<file path="src/rtl/tcbm_tia_sequencer.sv">
// TCBM byte-transfer sequencer: turns one-byte send/receive commands into 6523 TIA
// register bus ops, including the DAV/ACK handshake on port C and a port B status read.
module tcbm_tia_sequencer #(
    parameter int unsigned STROBE_CYCLES = 2,
    parameter int unsigned TIMEOUT_POLLS = 1023
) (
    input  logic       clock,
    input  logic       reset,
    input  logic       cmd_valid,
    output logic       cmd_ready,
    input  logic       cmd_dir,
    input  logic [7:0] cmd_data,
    output logic       rsp_valid,
    output logic [7:0] rsp_data,
    output logic [1:0] rsp_status,
    output logic       rsp_timeout,
    output logic       tia_cs_n,
    output logic [2:0] tia_rs,
    output logic       tia_write_n,
    output logic [7:0] tia_data_out,
    output logic       tia_data_oe,
    input  logic [7:0] tia_data_in
);

    localparam int unsigned StrobeW = (STROBE_CYCLES > 1) ? $clog2(STROBE_CYCLES) : 1;
    localparam logic [StrobeW-1:0] StrobeLast = StrobeW'(STROBE_CYCLES - 1);
    localparam logic [9:0] PollLast = 10'(TIMEOUT_POLLS - 1);

    localparam logic [2:0] RsPa   = 3'd0;
    localparam logic [2:0] RsPb   = 3'd1;
    localparam logic [2:0] RsPc   = 3'd2;
    localparam logic [2:0] RsDdra = 3'd3;
    localparam logic [2:0] RsDdrc = 3'd5;

    // StBoot only exists to load the first op's bus fields on the edge after reset
    typedef enum logic [3:0] {
        StBoot, StInitDdrc, StInitPc, StIdle, StSetDdra, StWrPa, StDavLo, StWaitAckLo,
        StRdPa, StDavHi, StWaitAckHi, StRdPb, StDone
    } state_t;

    typedef enum logic [1:0] {PhSetup, PhStrobe, PhHold} phase_t;

    state_t              state;
    state_t              op_next;
    state_t              launch_state;
    phase_t              phase;
    logic [StrobeW-1:0]  strobe_cnt;
    logic [9:0]          poll_cnt;
    logic                dir;
    logic                aborting;
    logic [7:0]          tx_byte;
    logic [7:0]          rx_byte;
    logic [7:0]          rd_data;
    logic [7:0]          pc_shadow;

    logic                in_op;
    logic                poll_again;
    logic                abort_now;
    logic                do_launch;
    logic                launch_dir;
    logic                launch_we;
    logic [2:0]          launch_rs;
    logic [7:0]          launch_wdata;

    assign in_op = !(state inside {StBoot, StIdle, StDone});

    // Op that follows the current one once its HOLD clock ends
    always_comb begin
        op_next    = StIdle;
        poll_again = 1'b0;
        abort_now  = 1'b0;
        unique case (state)
            StBoot:     op_next = StInitDdrc;
            StInitDdrc: op_next = StInitPc;
            StInitPc:   op_next = StIdle;
            StSetDdra:  op_next = dir ? StDavLo : StWrPa;
            StWrPa:     op_next = StDavLo;
            StDavLo:    op_next = StWaitAckLo;
            StWaitAckLo: begin
                if (!rd_data[6]) begin
                    op_next = dir ? StRdPa : StDavHi;
                end else if (poll_cnt == PollLast) begin
                    op_next   = StDavHi;
                    abort_now = 1'b1;
                end else begin
                    op_next    = StWaitAckLo;
                    poll_again = 1'b1;
                end
            end
            StRdPa:     op_next = StDavHi;
            StDavHi:    op_next = aborting ? StDone : StWaitAckHi;
            StWaitAckHi: begin
                if (rd_data[6]) begin
                    op_next = StRdPb;
                end else if (poll_cnt == PollLast) begin
                    op_next   = StDavHi;
                    abort_now = 1'b1;
                end else begin
                    op_next    = StWaitAckHi;
                    poll_again = 1'b1;
                end
            end
            StRdPb:     op_next = StDone;
            default:    op_next = StIdle;
        endcase
    end

    always_comb begin
        launch_state = op_next;
        launch_dir   = dir;
        do_launch    = 1'b0;
        if (state == StIdle) begin
            launch_state = StSetDdra;
            launch_dir   = cmd_dir;
            do_launch    = cmd_valid && cmd_ready;
        end else if (state == StBoot) begin
            do_launch = 1'b1;
        end else if (in_op && phase == PhHold) begin
            do_launch = !(op_next inside {StIdle, StDone});
        end

        launch_we    = 1'b1;
        launch_rs    = RsPc;
        launch_wdata = 8'h00;
        unique case (launch_state)
            StInitDdrc: begin
                launch_rs    = RsDdrc;
                launch_wdata = 8'h80;
            end
            StInitPc:   launch_wdata = pc_shadow;
            StSetDdra: begin
                launch_rs    = RsDdra;
                launch_wdata = launch_dir ? 8'h00 : 8'hFF;
            end
            StWrPa: begin
                launch_rs    = RsPa;
                launch_wdata = tx_byte;
            end
            StDavLo:    launch_wdata = {1'b0, pc_shadow[6:0]};
            StDavHi:    launch_wdata = {1'b1, pc_shadow[6:0]};
            StRdPa: begin
                launch_rs = RsPa;
                launch_we = 1'b0;
            end
            StRdPb: begin
                launch_rs = RsPb;
                launch_we = 1'b0;
            end
            default:    launch_we = 1'b0;
        endcase
    end

    always_ff @(posedge clock) begin
        if (reset) begin
            state        <= StBoot;
            phase        <= PhSetup;
            strobe_cnt   <= '0;
            poll_cnt     <= '0;
            dir          <= 1'b0;
            aborting     <= 1'b0;
            tx_byte      <= 8'h00;
            rx_byte      <= 8'h00;
            rd_data      <= 8'h00;
            pc_shadow    <= 8'h80;
            cmd_ready    <= 1'b0;
            rsp_valid    <= 1'b0;
            rsp_data     <= 8'h00;
            rsp_status   <= 2'b00;
            rsp_timeout  <= 1'b0;
            tia_cs_n     <= 1'b1;
            tia_rs       <= 3'd0;
            tia_write_n  <= 1'b1;
            tia_data_out <= 8'h00;
            tia_data_oe  <= 1'b0;
        end else begin
            rsp_valid <= 1'b0;
            if (state == StIdle && cmd_valid && cmd_ready) begin
                cmd_ready <= 1'b0;
                dir       <= cmd_dir;
                tx_byte   <= cmd_data;
            end
            if (state == StDone) begin
                cmd_ready <= 1'b1;
                state     <= StIdle;
            end
            if (in_op) begin
                unique case (phase)
                    PhSetup: begin
                        tia_cs_n   <= 1'b0;
                        strobe_cnt <= '0;
                        phase      <= PhStrobe;
                    end
                    PhStrobe: begin
                        if (strobe_cnt == StrobeLast) begin
                            tia_cs_n <= 1'b1;
                            phase    <= PhHold;
                            if (tia_write_n) rd_data <= tia_data_in;
                        end else begin
                            strobe_cnt <= strobe_cnt + StrobeW'(1);
                        end
                    end
                    PhHold: begin
                        poll_cnt <= poll_again ? poll_cnt + 10'd1 : 10'd0;
                        if (abort_now) aborting <= 1'b1;
                        if (state == StRdPa) rx_byte <= rd_data;
                        if (op_next == StIdle) begin
                            cmd_ready   <= 1'b1;
                            state       <= StIdle;
                            tia_write_n <= 1'b1;
                            tia_data_oe <= 1'b0;
                        end else if (op_next == StDone) begin
                            rsp_valid   <= 1'b1;
                            rsp_data    <= aborting ? 8'h00 : (dir ? rx_byte : tx_byte);
                            rsp_status  <= aborting ? 2'b11 : rd_data[1:0];
                            rsp_timeout <= aborting;
                            aborting    <= 1'b0;
                            state       <= StDone;
                            tia_write_n <= 1'b1;
                            tia_data_oe <= 1'b0;
                        end
                    end
                    default: phase <= PhSetup;
                endcase
            end
            if (do_launch) begin
                state        <= launch_state;
                phase        <= PhSetup;
                tia_cs_n     <= 1'b1;
                tia_rs       <= launch_rs;
                tia_write_n  <= !launch_we;
                tia_data_out <= launch_wdata;
                tia_data_oe  <= launch_we;
                if (launch_state inside {StDavLo, StDavHi}) pc_shadow <= launch_wdata;
            end
        end
    end

endmodule

</file>
<file path="config.mk">
export PLATFORM = ihp-sg13g2
export DESIGN_NAME = tcbm_tia_sequencer
export DESIGN_NICKNAME = d
export VERILOG_FILES = /design/src/rtl/tcbm_tia_sequencer.sv
export SDC_FILE = /design/constraint.sdc
export NUM_CORES = 1
export LEC_CHECK = 0
export BUFFER_PORTS_ARGS = -buffer_cell sg13g2_buf_2
export CORE_MARGIN = 20
export CORE_UTILIZATION = 40
export DETAILED_ROUTE_END_ITERATION = 12
export PLACE_DENSITY = 0.59
export SYNTH_ARGS = -nofsm -noshare
export SYNTH_HDL_FRONTEND = slang
export SYNTH_SLANG_ARGS = --single-unit
</file>
<file path="constraint.sdc">
create_clock -name clock -period 2.18 [get_ports clock]
set_input_delay 0.327 -clock clock [delete_from_list [all_inputs] [get_ports clock]]
set_output_delay 0.327 -clock clock [all_outputs]
set_load 0.01 [all_outputs]
</file>
Word level (Yosys, flattened, before mapping)
Index checks and enable logic that the tools add are counted.

storage, ports and cells
  logic and storage cells = 139
  bits in registers = 78
  output and inout port bits = 27
  input port bits = 20

operators by class
  reduce and logical (&&, ||, !) cells = 28
  bitwise gates (word level) = 3
  mux-type cells = 60
  add/subtract/negate cells = 2
  equality and inequality tests = 26

operator list
  kind                                                  count
  case mux 8 bit (6 select lines)                       1
  case mux 4 bit (10 select lines)                      1
  equality test 4 bit (second input constant)           9
  two-way mux 4 bit                                     9
  two-way mux 1 bit                                     33
  equality test 4 x 3 -> 1 bit (second input constant)  7
  two-way mux 8 bit                                     3
  equality test 4 x 2 -> 1 bit (second input constant)  3
  case mux 3 bit (4 select lines)                       1
  AND reduction 3 bit                                   4
  adder 10 x 1 -> 10 bit (second input constant)        1
  equality test 10 bit (second input constant)          1
  two-way mux 10 bit                                    1
  two-way mux 2 bit                                     5
  equality test 4 x 1 -> 1 bit (second input constant)  2
  case mux 1 bit (2 select lines)                       4
  AND reduction 4 bit                                   2
  nonzero test 2 bit                                    4
  case mux 2 bit (3 select lines)                       1
  AND reduction 2 bit                                   3
  nonzero test 3 bit                                    2
  OR reduction 6 bit                                    1
  logical AND 1 bit                                     4
  zero test 4 bit                                       1
  10 further kinds                                      16

Longest topological paths before layout
Gate-level depths: netlist (run 1).

  depth after elaboration = 12
  depth in mapped cells = 11
  mapped depth without buffers = 6

Worst setup path after synthesis (run 1)
Ideal clock, no wire load.

  kind = register to register
  start = register state[2]
  end = register pc_shadow[7]
  stages on the path, launching flop included = 12
  path slack = 881 ps
  arrival time = 1174 ps
  setup time = 125 ps
  buffers on the path = 5
  period minus slack after synthesis = 1299 ps
  required time = 2055 ps
  path through = dfrbpq_1 > buf_8 > and2_2 > a221oi_1 > buf_4 > nand2b_1 > buf_4 > and2_1 > buf_4 > buf_8 > nor3_2 > o21ai_1

between the ends
  cells in the longest elaborated chain, start to end = 9
  elaborated cells on any way between the ends = 35
  classes of those cells = 19 x eq/ne; 8 x mux; 8 x reduce/logical

RTL lines
  item                                                                 RTL line  source
  start, declared                                                      43        state_t state;
  start signal, assigned                                               155       state <= StBoot;
  start signal, assigned                                               184       state <= StIdle;
  start signal, assigned                                               208       state <= StIdle;
  equality test 4 bit (tied with other cells)                          72        unique case (state)
  case mux 4 bit (10 select lines)                                     72
  equality test 4 x 2 -> 1 bit or equality test 4 bit (tied branches)  119       do_launch = !(op_next inside {StIdle, StDone});
  nonzero test 2 bit                                                   119
  zero test 1 bit                                                      119
  two-way mux 1 bit                                                    118       end else if (in_op && phase == PhHold) begin
  two-way mux 1 bit                                                    116       end else if (state == StBoot) begin
  two-way mux 1 bit                                                    112       if (state == StIdle) begin
  AND reduction 2 bit (no line)                                        --
  end signal, assigned                                                 233       if (launch_state inside {StDavLo, StDavHi}) pc_shadow <= launch_wdata;
  end, declared                                                        54        logic [7:0] pc_shadow;

Several ways; a longest one is shown, not always the timed one.
A chain may end at the register's enable or synchronous reset.

Worst setup path in the final report (run 1)
  start = register state[3]
  end = register tia_data_out[2]

between the ends
  cells in the longest elaborated chain, start to end = 8
  elaborated cells on any way between the ends = 33
  classes of those cells = 19 x eq/ne; 8 x mux; 6 x reduce/logical

RTL lines
  item                                                                 RTL line  source
  equality test 4 bit (tied with other cells)                          72
  case mux 4 bit (10 select lines)                                     72
  equality test 4 x 2 -> 1 bit or equality test 4 bit (tied branches)  119
  nonzero test 2 bit                                                   119
  zero test 1 bit                                                      119
  two-way mux 1 bit                                                    118
  two-way mux 1 bit                                                    116
  two-way mux 1 bit                                                    112
  end signal, assigned                                                 231       tia_data_out <= launch_wdata;
  end, declared                                                        20        output logic [7:0] tia_data_out,

Several ways; a longest one is shown, not always the timed one.

==> results of run 1 <==
==> placed cells by master, fill, tap and decap left out, types with 2 or more instances in the layout <==
master	synthesis	final
tiehi	1	78
nor2b_1	17	17
nand3_1	7	7
or3_1	2	2
nand4_1	5	5
xor2_1	7	7
a221oi_1	9	9
and2_2	2	2
nand2_1	56	56
buf_1	23	42
a21oi_1	81	81
buf_2	7	50
a21o_1	4	4
nor2_1	43	43
and3_1	4	4
nor4_2	3	3
and4_1	2	2
mux2_1	11	11
xnor2_1	5	5
buf_16	0	16
and2_1	19	19
nor3_1	20	20
or2_1	4	4
nand3b_1	2	2
o21ai_1	29	29
dfrbpq_1	78	78
nor2_2	3	3
nand2b_1	7	7
inv_1	15	17
a22oi_1	10	10
==> state kept, by name (all words and copies together) (netlist names), 2 cells and up <==
signal / cells
phase: 2
rsp_status: 2
tx_byte: 8
tia_rs: 3
rsp_data: 8
tia_data_out: 8
pc_shadow: 8
rx_byte: 8
rd_data: 8
state: 4
poll_cnt: 10
==> worst paths after layout <==
path	slack, ns	to
worst max-delay path	0.36	tia_data_out[2]$_SDFFE_PP0P_
worst min register to register	0.27	pc_shadow[5]$_SDFFE_PP0P_
worst max register to register	0.36	tia_data_out[2]$_SDFFE_PP0P_
worst min-delay path	0.20	tx_byte[1]$_SDFFE_PP0P_
==> worst register-to-register path, delay by kind of cell, from the launching register on <==
kind	cells	stage delay, ns
DFF	1	0.25
AOI/OAI and AO/OA	4	0.53
and+or+nand+nor	2	0.31
buffers and inverters	3	0.59
==> metal layers <==
metal   vias up  share of wire  GRT usage
Metal1     1958              -          -
Metal2     1587           0.53      0.169
Metal3       95           0.43      0.101
Metal4        0          0.042    0.00241
Metal5        -              0          0
==> cell families (layout without fill, tap and decap cells) <==
group	after synthesis	count (layout)	synth area share
AO/OA/AOI/OAI	133	133	0.165
flip-flops	78	78	0.489
AND/OR/NAND/NOR	199	199	0.222
XOR/XNOR	12	12	0.0223
other	1	78	0.000928
multiplexers	11	11	0.0255
buffers and inverters	61	127	0.0761
==> where the power goes <==
group	internal [uW]	switching [uW]
Clock	1100	469
Sequential	2070	50.2
Combinational	317	517
==> synthesized netlist by cell type, drive strengths merged <==
library cell  number  area [sq um]
nand2             57           417
or3                2          25.4
o21ai             29           263
mux2              11           200
nand3b             2          25.4
inv               16          92.5
nand2b             7          63.5
tiehi              1          7.26
xor2               7           102
a221oi             9           131
a21o               4          50.8
nor4               3          65.3
and3               4          50.8
nand3              7          63.5
nor3              21           198
a22oi             10           108
and2              21           194
nor2              46           345
dfrbpq            78          3820
a21oi             81           735
and4               2          29.0
nand4              5          54.4
xnor2              5          72.6
or2                4          36.3
buf               45           503
nor2b             18           167
==> stage by stage <==
stage,total power [uW],setup WS [ns],std cells
6_report,4530,0.360,638
5_1_grt,4710,0.230,638
3_5_place_dp,2970,0.415,619
4_1_cts,4550,0.397,638
3_3_place_gp,2960,0.434,619
2_1_floorplan,2810,0.881,572
==> area by class of cell <==
cell class,instances,share of cell area
repair buffers,92,0.0807
multi-input cells,355,0.362
inverters,16,0.00985
flip-flops and latches,78,0.407
clock buffers,17,0.0798
clock inverters,2,0.00116
tie cells,78,0.0603
==> results by group, run 1 <==
Power and ir drop
  • Worst vdd ir: 7.81 mV
  • Lkg Pwr: roughly 0.64 uW
  • Pwr dens: between 400 and 500 mW/mm^2

Floorplanning
  • # Taps: 0
  • Die W: 180 microns
  • Die height: between 150 and 200 microns
  • Row count: 36
  • CORE AREA: ~0.019 sq mm
  • # IOs: between 40 and 50
  • Starting Density: 0.413
  • Die area: around 0.032 sq mm

CTS
  • Clk Latency, worst-skew pair: approximately 0.30 ns
  • CTS H-Tree Depth: 4
  • Max clock buf depth: 2
  • Post-CTS sizing: 0
  • Total CTS buffers: 17
  • CTS tree: built
  • Hold-fix buffers, CTS: 0
  • Setup bufs post-CTS: 0
  • Clk sinks: just under 80
  • Root Buffer: buf_8
  • Clock-pin slew of the registers on the worst-case setup and hold paths: 0.03 ns

Setup path
  • Crit Path Max Fanout: 7
  • Setup Crit Path Kind: reg2reg
  • Most used cell, CP: buf_1
  • R2R depth: 9
  • CP max-delay cell: dfrbpq_1
  • CP required: approximately 2.4 ns
  • Crit. Startpoint: state[3]$_SDFF_PP0_
  • Crit path capture type: flip-flop
  • Element type at the critical path start: flip-flop
  • CP delay by family, top: buffers and inverters
  • Crit path DAT: between 1.5 and 2 ns
  • Max stage delay on crit path: roughly 0.25 ns
  • Crit Reg-Reg Startpoint: state[3]$_SDFF_PP0_
  • Stages on the worst setup path: 9
  • WP buf/inv: 3
  • CP Cell Sequence: buf_1 > buf_1 > nand2b_1 > o21ai_1 > nand3_1 > a221oi_1 > buf_1 > o21ai_1 > a21oi_1

Timing
  • Slew @ Worst Pin: between 0.4 and 0.5 ns
  • Max-fanout violation count: 1
  • Final Critical Period: about 1.8 ns
  • Min Hold Slack: 0.200 ns
  • Highest clock rate: 549 MHz
  • Hold Vio Cnt, Final: 0
  • Setup TNS: 0 ns
  • RSZ-0062 raised after global routing: false
  • Final Skew: between 0.002 and 0.003 ns
  • Rel. slew slack: 0.840
  • Max Slew Vio Count: 0
  • Final Cycle Share: 0.835
  • Final setup violating endpoints: 0

Global route
  • Initial antenna violation count: 0
  • Gr ovfl total: 0
  • Largest net degree at the start of global routing: 17
  • Vias in the first global route: ~3700
  • GRT Total Usage: 0.0662
  • Global-route wire length before repair: around 24000 microns

Drt
  • Via/cell ratio: 5.71
  • Routed wl Metal3: 6400 microns
  • Antenna viol nets, final: 0
  • Initial DRC count: between 200 and 250
  • Routed WL: between 10000 and 15000 microns
  • WL per Instance: about 23 microns
  • DR pass1 iterations: 4
  • Metal4 WL post-DR: a little over 600 microns
  • Vias: approximately 3600
  • Routed Metal2 length: just under 8000 microns
  • Residual DRC: 0

Cells and area
  • Share of cells above drive strength 1: 0.124
  • Area of the multi-input gates: 0.00340 sq mm
  • Fillers: ~1100
  • Nets: between 600 and 700
  • Final instance area: about 0.0094 sq mm
  • Register area: roughly 0.0038 sq mm
  • Synthesis-to-layout area growth: 20.1%
  • Antenna Cells: 0
  • Share of the core filled with cells: 0.496

Status
  • Outcome: finished, violations left
  • Violated checks: max-fanout violations

Min path
  • Hold Path Class: in2reg
  • HP Start: cmd_data[1]
  • Min-Delay Path Depth: 3

Synthesis
  • Seq/Total Area, Yosys: 0.489
  • Synthesis warning total: 1
  • Mapped Area: approximately 0.0078 sq mm
  • Distinct cells, synth: 35
  • Mean post-synth cell area: roughly 16 sq um
  • FF+latch count, synth: between 70 and 80
  • Cells after Synth: about 500

Placement
  • GP Congestion: 0.515
  • DP Area: 0.00863 sq mm
  • DPL Wire Length: about 12000 microns
  • PortBufs: 46

Flow run
  • Max_cap viols: 0
(Power assumes the default switching activity.)
==> run 2, diff against run 1 <==
PLACE_DENSITY = 0.61   (was 0.59)
clock period = 1.5 ns   (was 2.18 ns; I/O delays follow)
==> run 2 against run 1 <==
The run still ends with max-fanout violations unresolved. Final cell count increased by 6.4%. Sequential share of layout area decreased by 1.6 points. Final area increased by 4.5%. Hold slack got worse by 0.093 ns. Sequential power increased by 46%.
==> results by group, run 2 (synthesis results as in run 1) <==
Drt
  • Routed wl Metal3: 6600 microns (was 6400 microns)
  • Antenna viol nets, final: 0 (unchanged)
  • Residual DRC: 0 (unchanged)
  • DR pass1 iterations: 4 (unchanged)
  • Routed Metal2 length: 8670 microns (was 7820 microns)
  • Via/cell ratio: 5.65 (was 5.71)
  • Metal4 WL post-DR: 583 microns (was 620 microns)
  • WL per Instance: 23.4 microns (was 23.3 microns)
  • Initial DRC count: 177 (was 201)
  • DR top layer: Metal4 (unchanged)
  • Routed WL: 15900 microns (was 14800 microns)
  • Vias: 3837 (was 3640)

Power and ir drop
  • Worst vdd ir: 9.68 mV (was 7.81 mV)
  • Lkg Pwr: 0.619 uW (was 0.638 uW)
  • Pwr dens: 692 mW/mm^2 (was 482 mW/mm^2)

Setup path
  • CP delay by family, top: buffers and inverters (unchanged)
  • R2R depth: 9 (unchanged)
  • Worst reg2reg path endpoint: tia_data_out[3]$_SDFFE_PP0P_ (was tia_data_out[2]$_SDFFE_PP0P_)
  • Setup slack, reg-to-reg: 0.11 ns (was 0.36 ns)
  • Crit Reg-Reg Startpoint: state[0]$_SDFF_PP0_ (was state[3]$_SDFF_PP0_)
  • WP buf/inv: 4 (was 3)
  • CP required: 1.66 ns (was 2.35 ns)
  • Crit Path Max Fanout: 7 (unchanged)
  • Crit path DAT: 1.55 ns (was 1.99 ns)
  • CP max-delay cell: dfrbpq_2 (was dfrbpq_1)
  • Crit path capture type: flip-flop (unchanged)
  • Max stage delay on crit path: 0.22 ns (was 0.25 ns)
  • Element type at the critical path start: flip-flop (unchanged)
  • CP Cell Sequence: buf_2 > inv_1 > buf_1 > nand2_1 > or3_1 > a221oi_1 > buf_4 > o21ai_1 > a21oi_1 (was buf_1 > buf_1 > nand2b_1 > o21ai_1 > nand3_1 > a221oi_1 > buf_1 > o21ai_1 > a21oi_1)
  • Setup Crit Path Kind: reg2reg (unchanged)

Global route
  • Initial antenna violation count: 0 (unchanged)
  • Global-route wire length before repair: 25300 microns (was 23700 microns)
  • GRT Total Usage: 0.0698 (was 0.0662)
  • Largest net degree at the start of global routing: 17 (unchanged)
  • Gr ovfl total: 0 (unchanged)
  • Vias in the first global route: 3922 (was 3724)

Cells and area
  • Nets: 699 (was 658)
  • Share of the core filled with cells: 0.518 (was 0.496)
  • Final instance area: 0.00982 sq mm (was 0.00939 sq mm)
  • Synthesis-to-layout area growth: 25.6% (was 20.1%)
  • Commonest non-fill, non-tap cell in the layout: a21oi_1 (unchanged)
  • Non-Filler Instances: 679 (was 638)
  • Fillers: 1116 (was 1138)
  • Flip-flop count of the largest register after layout: 10 (unchanged)
  • Antenna Cells: 0 (unchanged)
  • Most flop-heavy register: poll_cnt (unchanged)
  • Commonest non-fill, non-tap cells in the layout: a21oi_1 (81), tiehi (78), dfrbpq_1 (72) (was a21oi_1 (81), dfrbpq_1 (78), tiehi (78))
  • Share of cells above drive strength 1: 0.162 (was 0.124)

Timing
  • Final Skew: 0.00615 ns (was 0.00252 ns)
  • Final setup violating endpoints: 0 (unchanged)
  • Highest clock rate: 719 MHz (was 549 MHz)
  • Max Slew Vio Count: 0 (unchanged)
  • Slew @ Worst Pin: 0.316 ns (was 0.401 ns)
  • Hold Vio Cnt, Final: 0 (unchanged)
  • Min Hold Slack: 0.107 ns (was 0.200 ns)
  • Max-fanout violation count: 1 (unchanged)
  • Final Critical Period: 1.39 ns (was 1.82 ns)
  • Setup TNS: 0 ns (unchanged)
  • Rel. slew slack: 0.874 (was 0.840)
  • RSZ-0062 raised after global routing: false (unchanged)
  • Final Cycle Share: 0.928 (was 0.835)

Placement
  • DP Area: 0.00896 sq mm (was 0.00863 sq mm)
  • GP Congestion: 0.508 (was 0.515)
  • Placed Cells incl. Taps: 655 (was 619)
  • DPL Wire Length: 12500 microns (was 11800 microns)
  • PortBufs: 46 (unchanged)

Floorplanning
  • Starting Density: 0.413 (unchanged)
  • CORE AREA: 0.0189 sq mm (unchanged)
  • Die W: 180 microns (unchanged)
  • Die area: 0.0323 sq mm (unchanged)
  • Die height: 180 microns (unchanged)
  • # IOs: 47 (unchanged)
  • Row count: 36 (unchanged)
  • # Taps: 0 (unchanged)

CTS
  • Max clock buf depth: 2 (unchanged)
  • Clk Latency, worst-skew pair: 0.30 ns (about the same)
  • Total CTS buffers: 17 (unchanged)
  • CTS H-Tree Depth: 4 (unchanged)
  • Clk sinks: 78 (unchanged)
  • Root Buffer: buf_8 (unchanged)
  • CTS tree: built (unchanged)
  • Clock-pin slew of the registers on the worst-case setup and hold paths: 0.03 ns (about the same)
  • Hold-fix buffers, CTS: 0 (unchanged)

Min path
  • Hold Path Class: in2reg (unchanged)
  • Hold Path Sink: tx_byte[2]$_SDFFE_PP0P_ (was tx_byte[1]$_SDFFE_PP0P_)
  • HP Start: cmd_data[2] (was cmd_data[1])
  • Min-Delay Path Depth: 3 (unchanged)

Flow run
  • Max_cap viols: 0 (unchanged)

Status
  • Outcome: finished, violations left (unchanged)
  • Violated checks: max-fanout violations (unchanged)
==> run 2: changes by cell type in the layout (fill, tap and decap cells not counted), sizes merged <==
cell,change
buf,+41
==> run 2: worst register-to-register path, delay by kind of cell (launching register included) <==
family / cells / stage delay, ns
buffers and inverters: 4 / 0.47
AO/OA/AOI/OAI: 3 / 0.32
AND/OR/NAND/NOR: 2 / 0.25
flip-flops: 1 / 0.22
==> run 2: worst max path at each step <==
stage	from	to	slack (ns)	depth (start not counted)
5_1_grt	state[3]$_SDFF_PP0_	rd_data[4]$_SDFFE_PP0P_	0.003	8
3_3_place_gp	state[1]$_SDFF_PP0_	tia_data_out[2]$_SDFFE_PP0P_	0.04	9
2_1_floorplan	state[2]$_SDFF_PP0_	pc_shadow[7]$_SDFFE_PP1P_	0.20	11
6_report	state[0]$_SDFF_PP0_	tia_data_out[3]$_SDFFE_PP0P_	0.11	9
4_1_cts	state[2]$_SDFF_PP0_	tia_data_out[3]$_SDFFE_PP0P_	0.008	9
3_5_place_dp	state[1]$_SDFF_PP0_	tia_data_out[3]$_SDFFE_PP0P_	-0.003	9
==> run 2: layout make-up <==
cell class / count / area (sq um) / share of cell area
clock buffer: 17 / 749 / 0.0763
clock inverter: 2 / 10.9 / 0.00111
inverter: 16 / 94.3 / 0.00961
multi-input combinational: 355 / 3410 / 0.347
sequential: 78 / 3830 / 0.390
tie: 78 / 566 / 0.0576
timing repair buffer: 133 / 1160 / 0.118
==> run 2: per-layer routing <==
metal / vias to the layer above / track usage
Metal2: 1697 / 0.183
Metal5: - / 0
Metal1: 2034 / -
Metal3: 106 / 0.105
Metal4: 0 / 0
==> run 2: per-stage QoR <==
step                      setup WS (ns)  total power (uW)
after floorplan                   0.201              4090
after global placement           0.0371              4410
after detailed placement       -0.00278              4430
after CTS                       0.00821              6750
after global routing            0.00308              7050
final                             0.109              6790
==> run 2: where the power goes <==
part | switching [uW] | total [uW] | internal, uW
Sequential | 77.8 | 3100 | 3020
Combinational | 809 | 1390 | 584
Clock | 703 | 2300 | 1600
Total | 1590 | 6790 | 5200
==> run 2: repair_timing <==
item / 4_1_cts / 5_1_grt
setup buffers: 0 / 5
endpoints found under the setup margin: 3 / 37
pin swaps: 0 / 6
resized for setup: 1 / 19
==> run 3, diff against run 2 <==
GPL_TIMING_DRIVEN = 0   (was default)
==> run 3 against run 2 <==
Critical endpoint is now state[0]$_SDFF_PP0_. Die area did not move. The run ends with max-fanout violations, negative setup slack unresolved. Critical path depth is 4 higher. Hold slack worse by 0.0044 ns. Total power increased by 8.3%.
==> results by group, run 3 (synthesis results as in run 1) <==
Status
  • Outcome: finished, violations left (unchanged)
  • Violated checks: max-fanout violations, negative setup slack (was max-fanout violations)

Cells and area
  • Fillers: 1045 (was 1116)
  • Antenna Cells: 0 (unchanged)
  • Share of the core filled with cells: 0.558 (was 0.518)
  • Commonest non-fill, non-tap cells in the layout: a21oi_1 (78), tiehi (78), buf_1 (71), dfrbpq_1 (71), buf_2 (60) (was a21oi_1 (81), tiehi (78), dfrbpq_1 (72))
  • Share of cells above drive strength 1: 0.204 (was 0.162)
  • Flip-flop count of the largest register after layout: 10 (unchanged)
  • Most flop-heavy register: poll_cnt (unchanged)
  • Nets: 727 (was 699)
  • Synthesis-to-layout area growth: 35.2% (was 25.6%)

Drt
  • Metal4 WL post-DR: 1290 microns (was 583 microns)
  • Residual DRC: 0 (unchanged)
  • Antenna viol nets, final: 0 (unchanged)
  • DR pass1 iterations: 4 (unchanged)
  • Initial DRC count: 285 (was 177)
  • Routed WL: 18300 microns (was 15900 microns)
  • DR top layer: Metal5 (was Metal4)
  • Routed wl Metal3: 7720 microns (was 6600 microns)
  • WL per Instance: 26.0 microns (was 23.4 microns)
  • Routed Metal2 length: 9310 microns (was 8670 microns)
  • Vias: 4085 (was 3837)
  • Via/cell ratio: 5.78 (was 5.65)

Global route
  • Gr ovfl total: 0 (unchanged)
  • Largest net degree at the start of global routing: 17 (unchanged)
  • Initial antenna violation count: 0 (unchanged)
  • GRT Total Usage: 0.0769 (was 0.0698)
  • Vias in the first global route: 4133 (was 3922)
  • Global-route wire length before repair: 27500 microns (was 25300 microns)

CTS
  • Clk sinks: 78 (unchanged)
  • Root Buffer: buf_8 (unchanged)
  • CTS tree: built (unchanged)
  • Hold-fix buffers, CTS: 0 (unchanged)
  • Clk Latency, worst-skew pair: 0.30 ns (about the same)
  • CTS H-Tree Depth: 4 (unchanged)
  • Clock-pin slew of the registers on the worst-case setup and hold paths: 0.03 ns (about the same)
  • Total CTS buffers: 17 (unchanged)
  • Max clock buf depth: 2 (unchanged)

Placement
  • GP Congestion: 0.507 (was 0.508)
  • PortBufs: 45 (was 46)
  • DPL Wire Length: 13500 microns (was 12500 microns)

Setup path
  • CP required: 1.67 ns (was 1.66 ns)
  • Crit. Startpoint: state[2]$_SDFF_PP0_ (was state[0]$_SDFF_PP0_)
  • Crit path capture type: flip-flop (unchanged)
  • Setup slack, reg-to-reg: -0.02 ns (was 0.11 ns)
  • Crit Path Max Fanout: 8 (was 7)
  • Setup Crit Path Kind: reg2reg (unchanged)
  • Crit path DAT: 1.69 ns (was 1.55 ns)
  • Element type at the critical path start: flip-flop (unchanged)
  • Crit Reg-Reg Startpoint: state[2]$_SDFF_PP0_ (was state[0]$_SDFF_PP0_)

Timing
  • Max-fanout violation count: 1 (unchanged)
  • Final setup violating endpoints: 3 (was 0)
  • Slew @ Worst Pin: 0.226 ns (was 0.316 ns)
  • Final Skew: 0.00993 ns (was 0.00615 ns)
  • Setup WS post-layout: -0.0210 ns (was 0.109 ns)
  • RSZ-0062 raised after global routing: true (was false)
  • Final Critical Period: 1.52 ns (was 1.39 ns)
  • Highest clock rate: 657 MHz (was 719 MHz)
  • Rel. slew slack: 0.910 (was 0.874)
  • Final Cycle Share: 1.01 (was 0.928)
  • Min Hold Slack: 0.102 ns (was 0.107 ns)
  • Hold Vio Cnt, Final: 0 (unchanged)
  • Max Slew Vio Count: 0 (unchanged)

Floorplanning
  • # IOs: 47 (unchanged)
  • Die height: 180 microns (unchanged)
  • Starting Density: 0.413 (unchanged)
  • # Taps: 0 (unchanged)
  • Die W: 180 microns (unchanged)
  • Row count: 36 (unchanged)
  • CORE AREA: 0.0189 sq mm (unchanged)
  • Die area: 0.0323 sq mm (unchanged)

Min path
  • Hold Path Class: in2reg (unchanged)
  • HP Start: cmd_data[0] (was cmd_data[2])

Flow run
  • Max_cap viols: 0 (unchanged)

Power and ir drop
  • Pwr dens: 696 mW/mm^2 (was 692 mW/mm^2)
  • Lkg Pwr: 0.594 uW (was 0.619 uW)
  • Worst vdd ir: 11.2 mV (was 9.68 mV)
  • Design Power: 7360 uW (was 6790 uW)
## run 3: changes by cell type in the layout (fill, tap and decap cells not counted), sizes merged
cell  before  now
buf      150  178
## run 3: worst paths after layout
kind                                to  cells past startpoint
max                state[0]$_SDFF_PP0_                     13
min            tx_byte[0]$_SDFFE_PP0P_                      3
max reg2reg        state[0]$_SDFF_PP0_                     13
min reg2reg  pc_shadow[1]$_SDFFE_PP0P_                      2
## run 3: per-stage QoR
step | area, sq um | setup slack [ns] | std cells | setup TNS, ns
global route | 10600 | -0.0781 | 707 | -0.598
detailed placement | 9030 | -0.466 | 650 | -9.93
CTS | 10100 | -0.0174 | 682 | -0.0174
finish | 10600 | -0.0210 | 707 | -0.0446
floorplan | 8380 | 0.201 | 572 | 0
global placement | 8790 | 0.0190 | 617 | 0
## run 3: where the power goes
group          total, uW  switching [uW]  internal (uW)
Combinational       1990            1010            986
Sequential          3080            66.5           3020
Clock               2280             681           1600
## run 3: layer usage
| metal | up-vias | GRT usage |
|---|---|---|
| Metal1 | 2092 | - |
| Metal2 | 1820 | 0.190 |
| Metal3 | 169 | 0.121 |
| Metal4 | 4 | 0.00496 |
| Metal5 | - | 0 |
## run 3: layout make-up
type	count	area (sq um)	share of cell area
Inverter	16	92.5	0.00876
Timing Repair Buffer	121	1270	0.120
Multi-Input combinational cell	355	3480	0.329
Tie cell	78	566	0.0536
Clock inverter	2	10.9	0.00103
Sequential cell	78	3830	0.363
Clock buffer	17	749	0.0709
Buffer	40	564	0.0534
## run 3: worst max-delay path, cell delays in order (launching register included)
cell and delay, ns:
dfrbpq_2 0.19, buf_8 0.08, buf_16 0.07, nor2b_2 0.10
buf_8 0.09, a221oi_1 0.08, nand2b_1 0.13, buf_8 0.09
and2_1 0.10, buf_8 0.08, buf_1 0.08, buf_1 0.09
mux2_1 0.17, nor2_2 0.04
## run 3: timing repair
action	CTS	global route
pin swaps	11	27
setup buffers	14	29
setup endpoints to repair	59	39
gates resized for setup	39	45
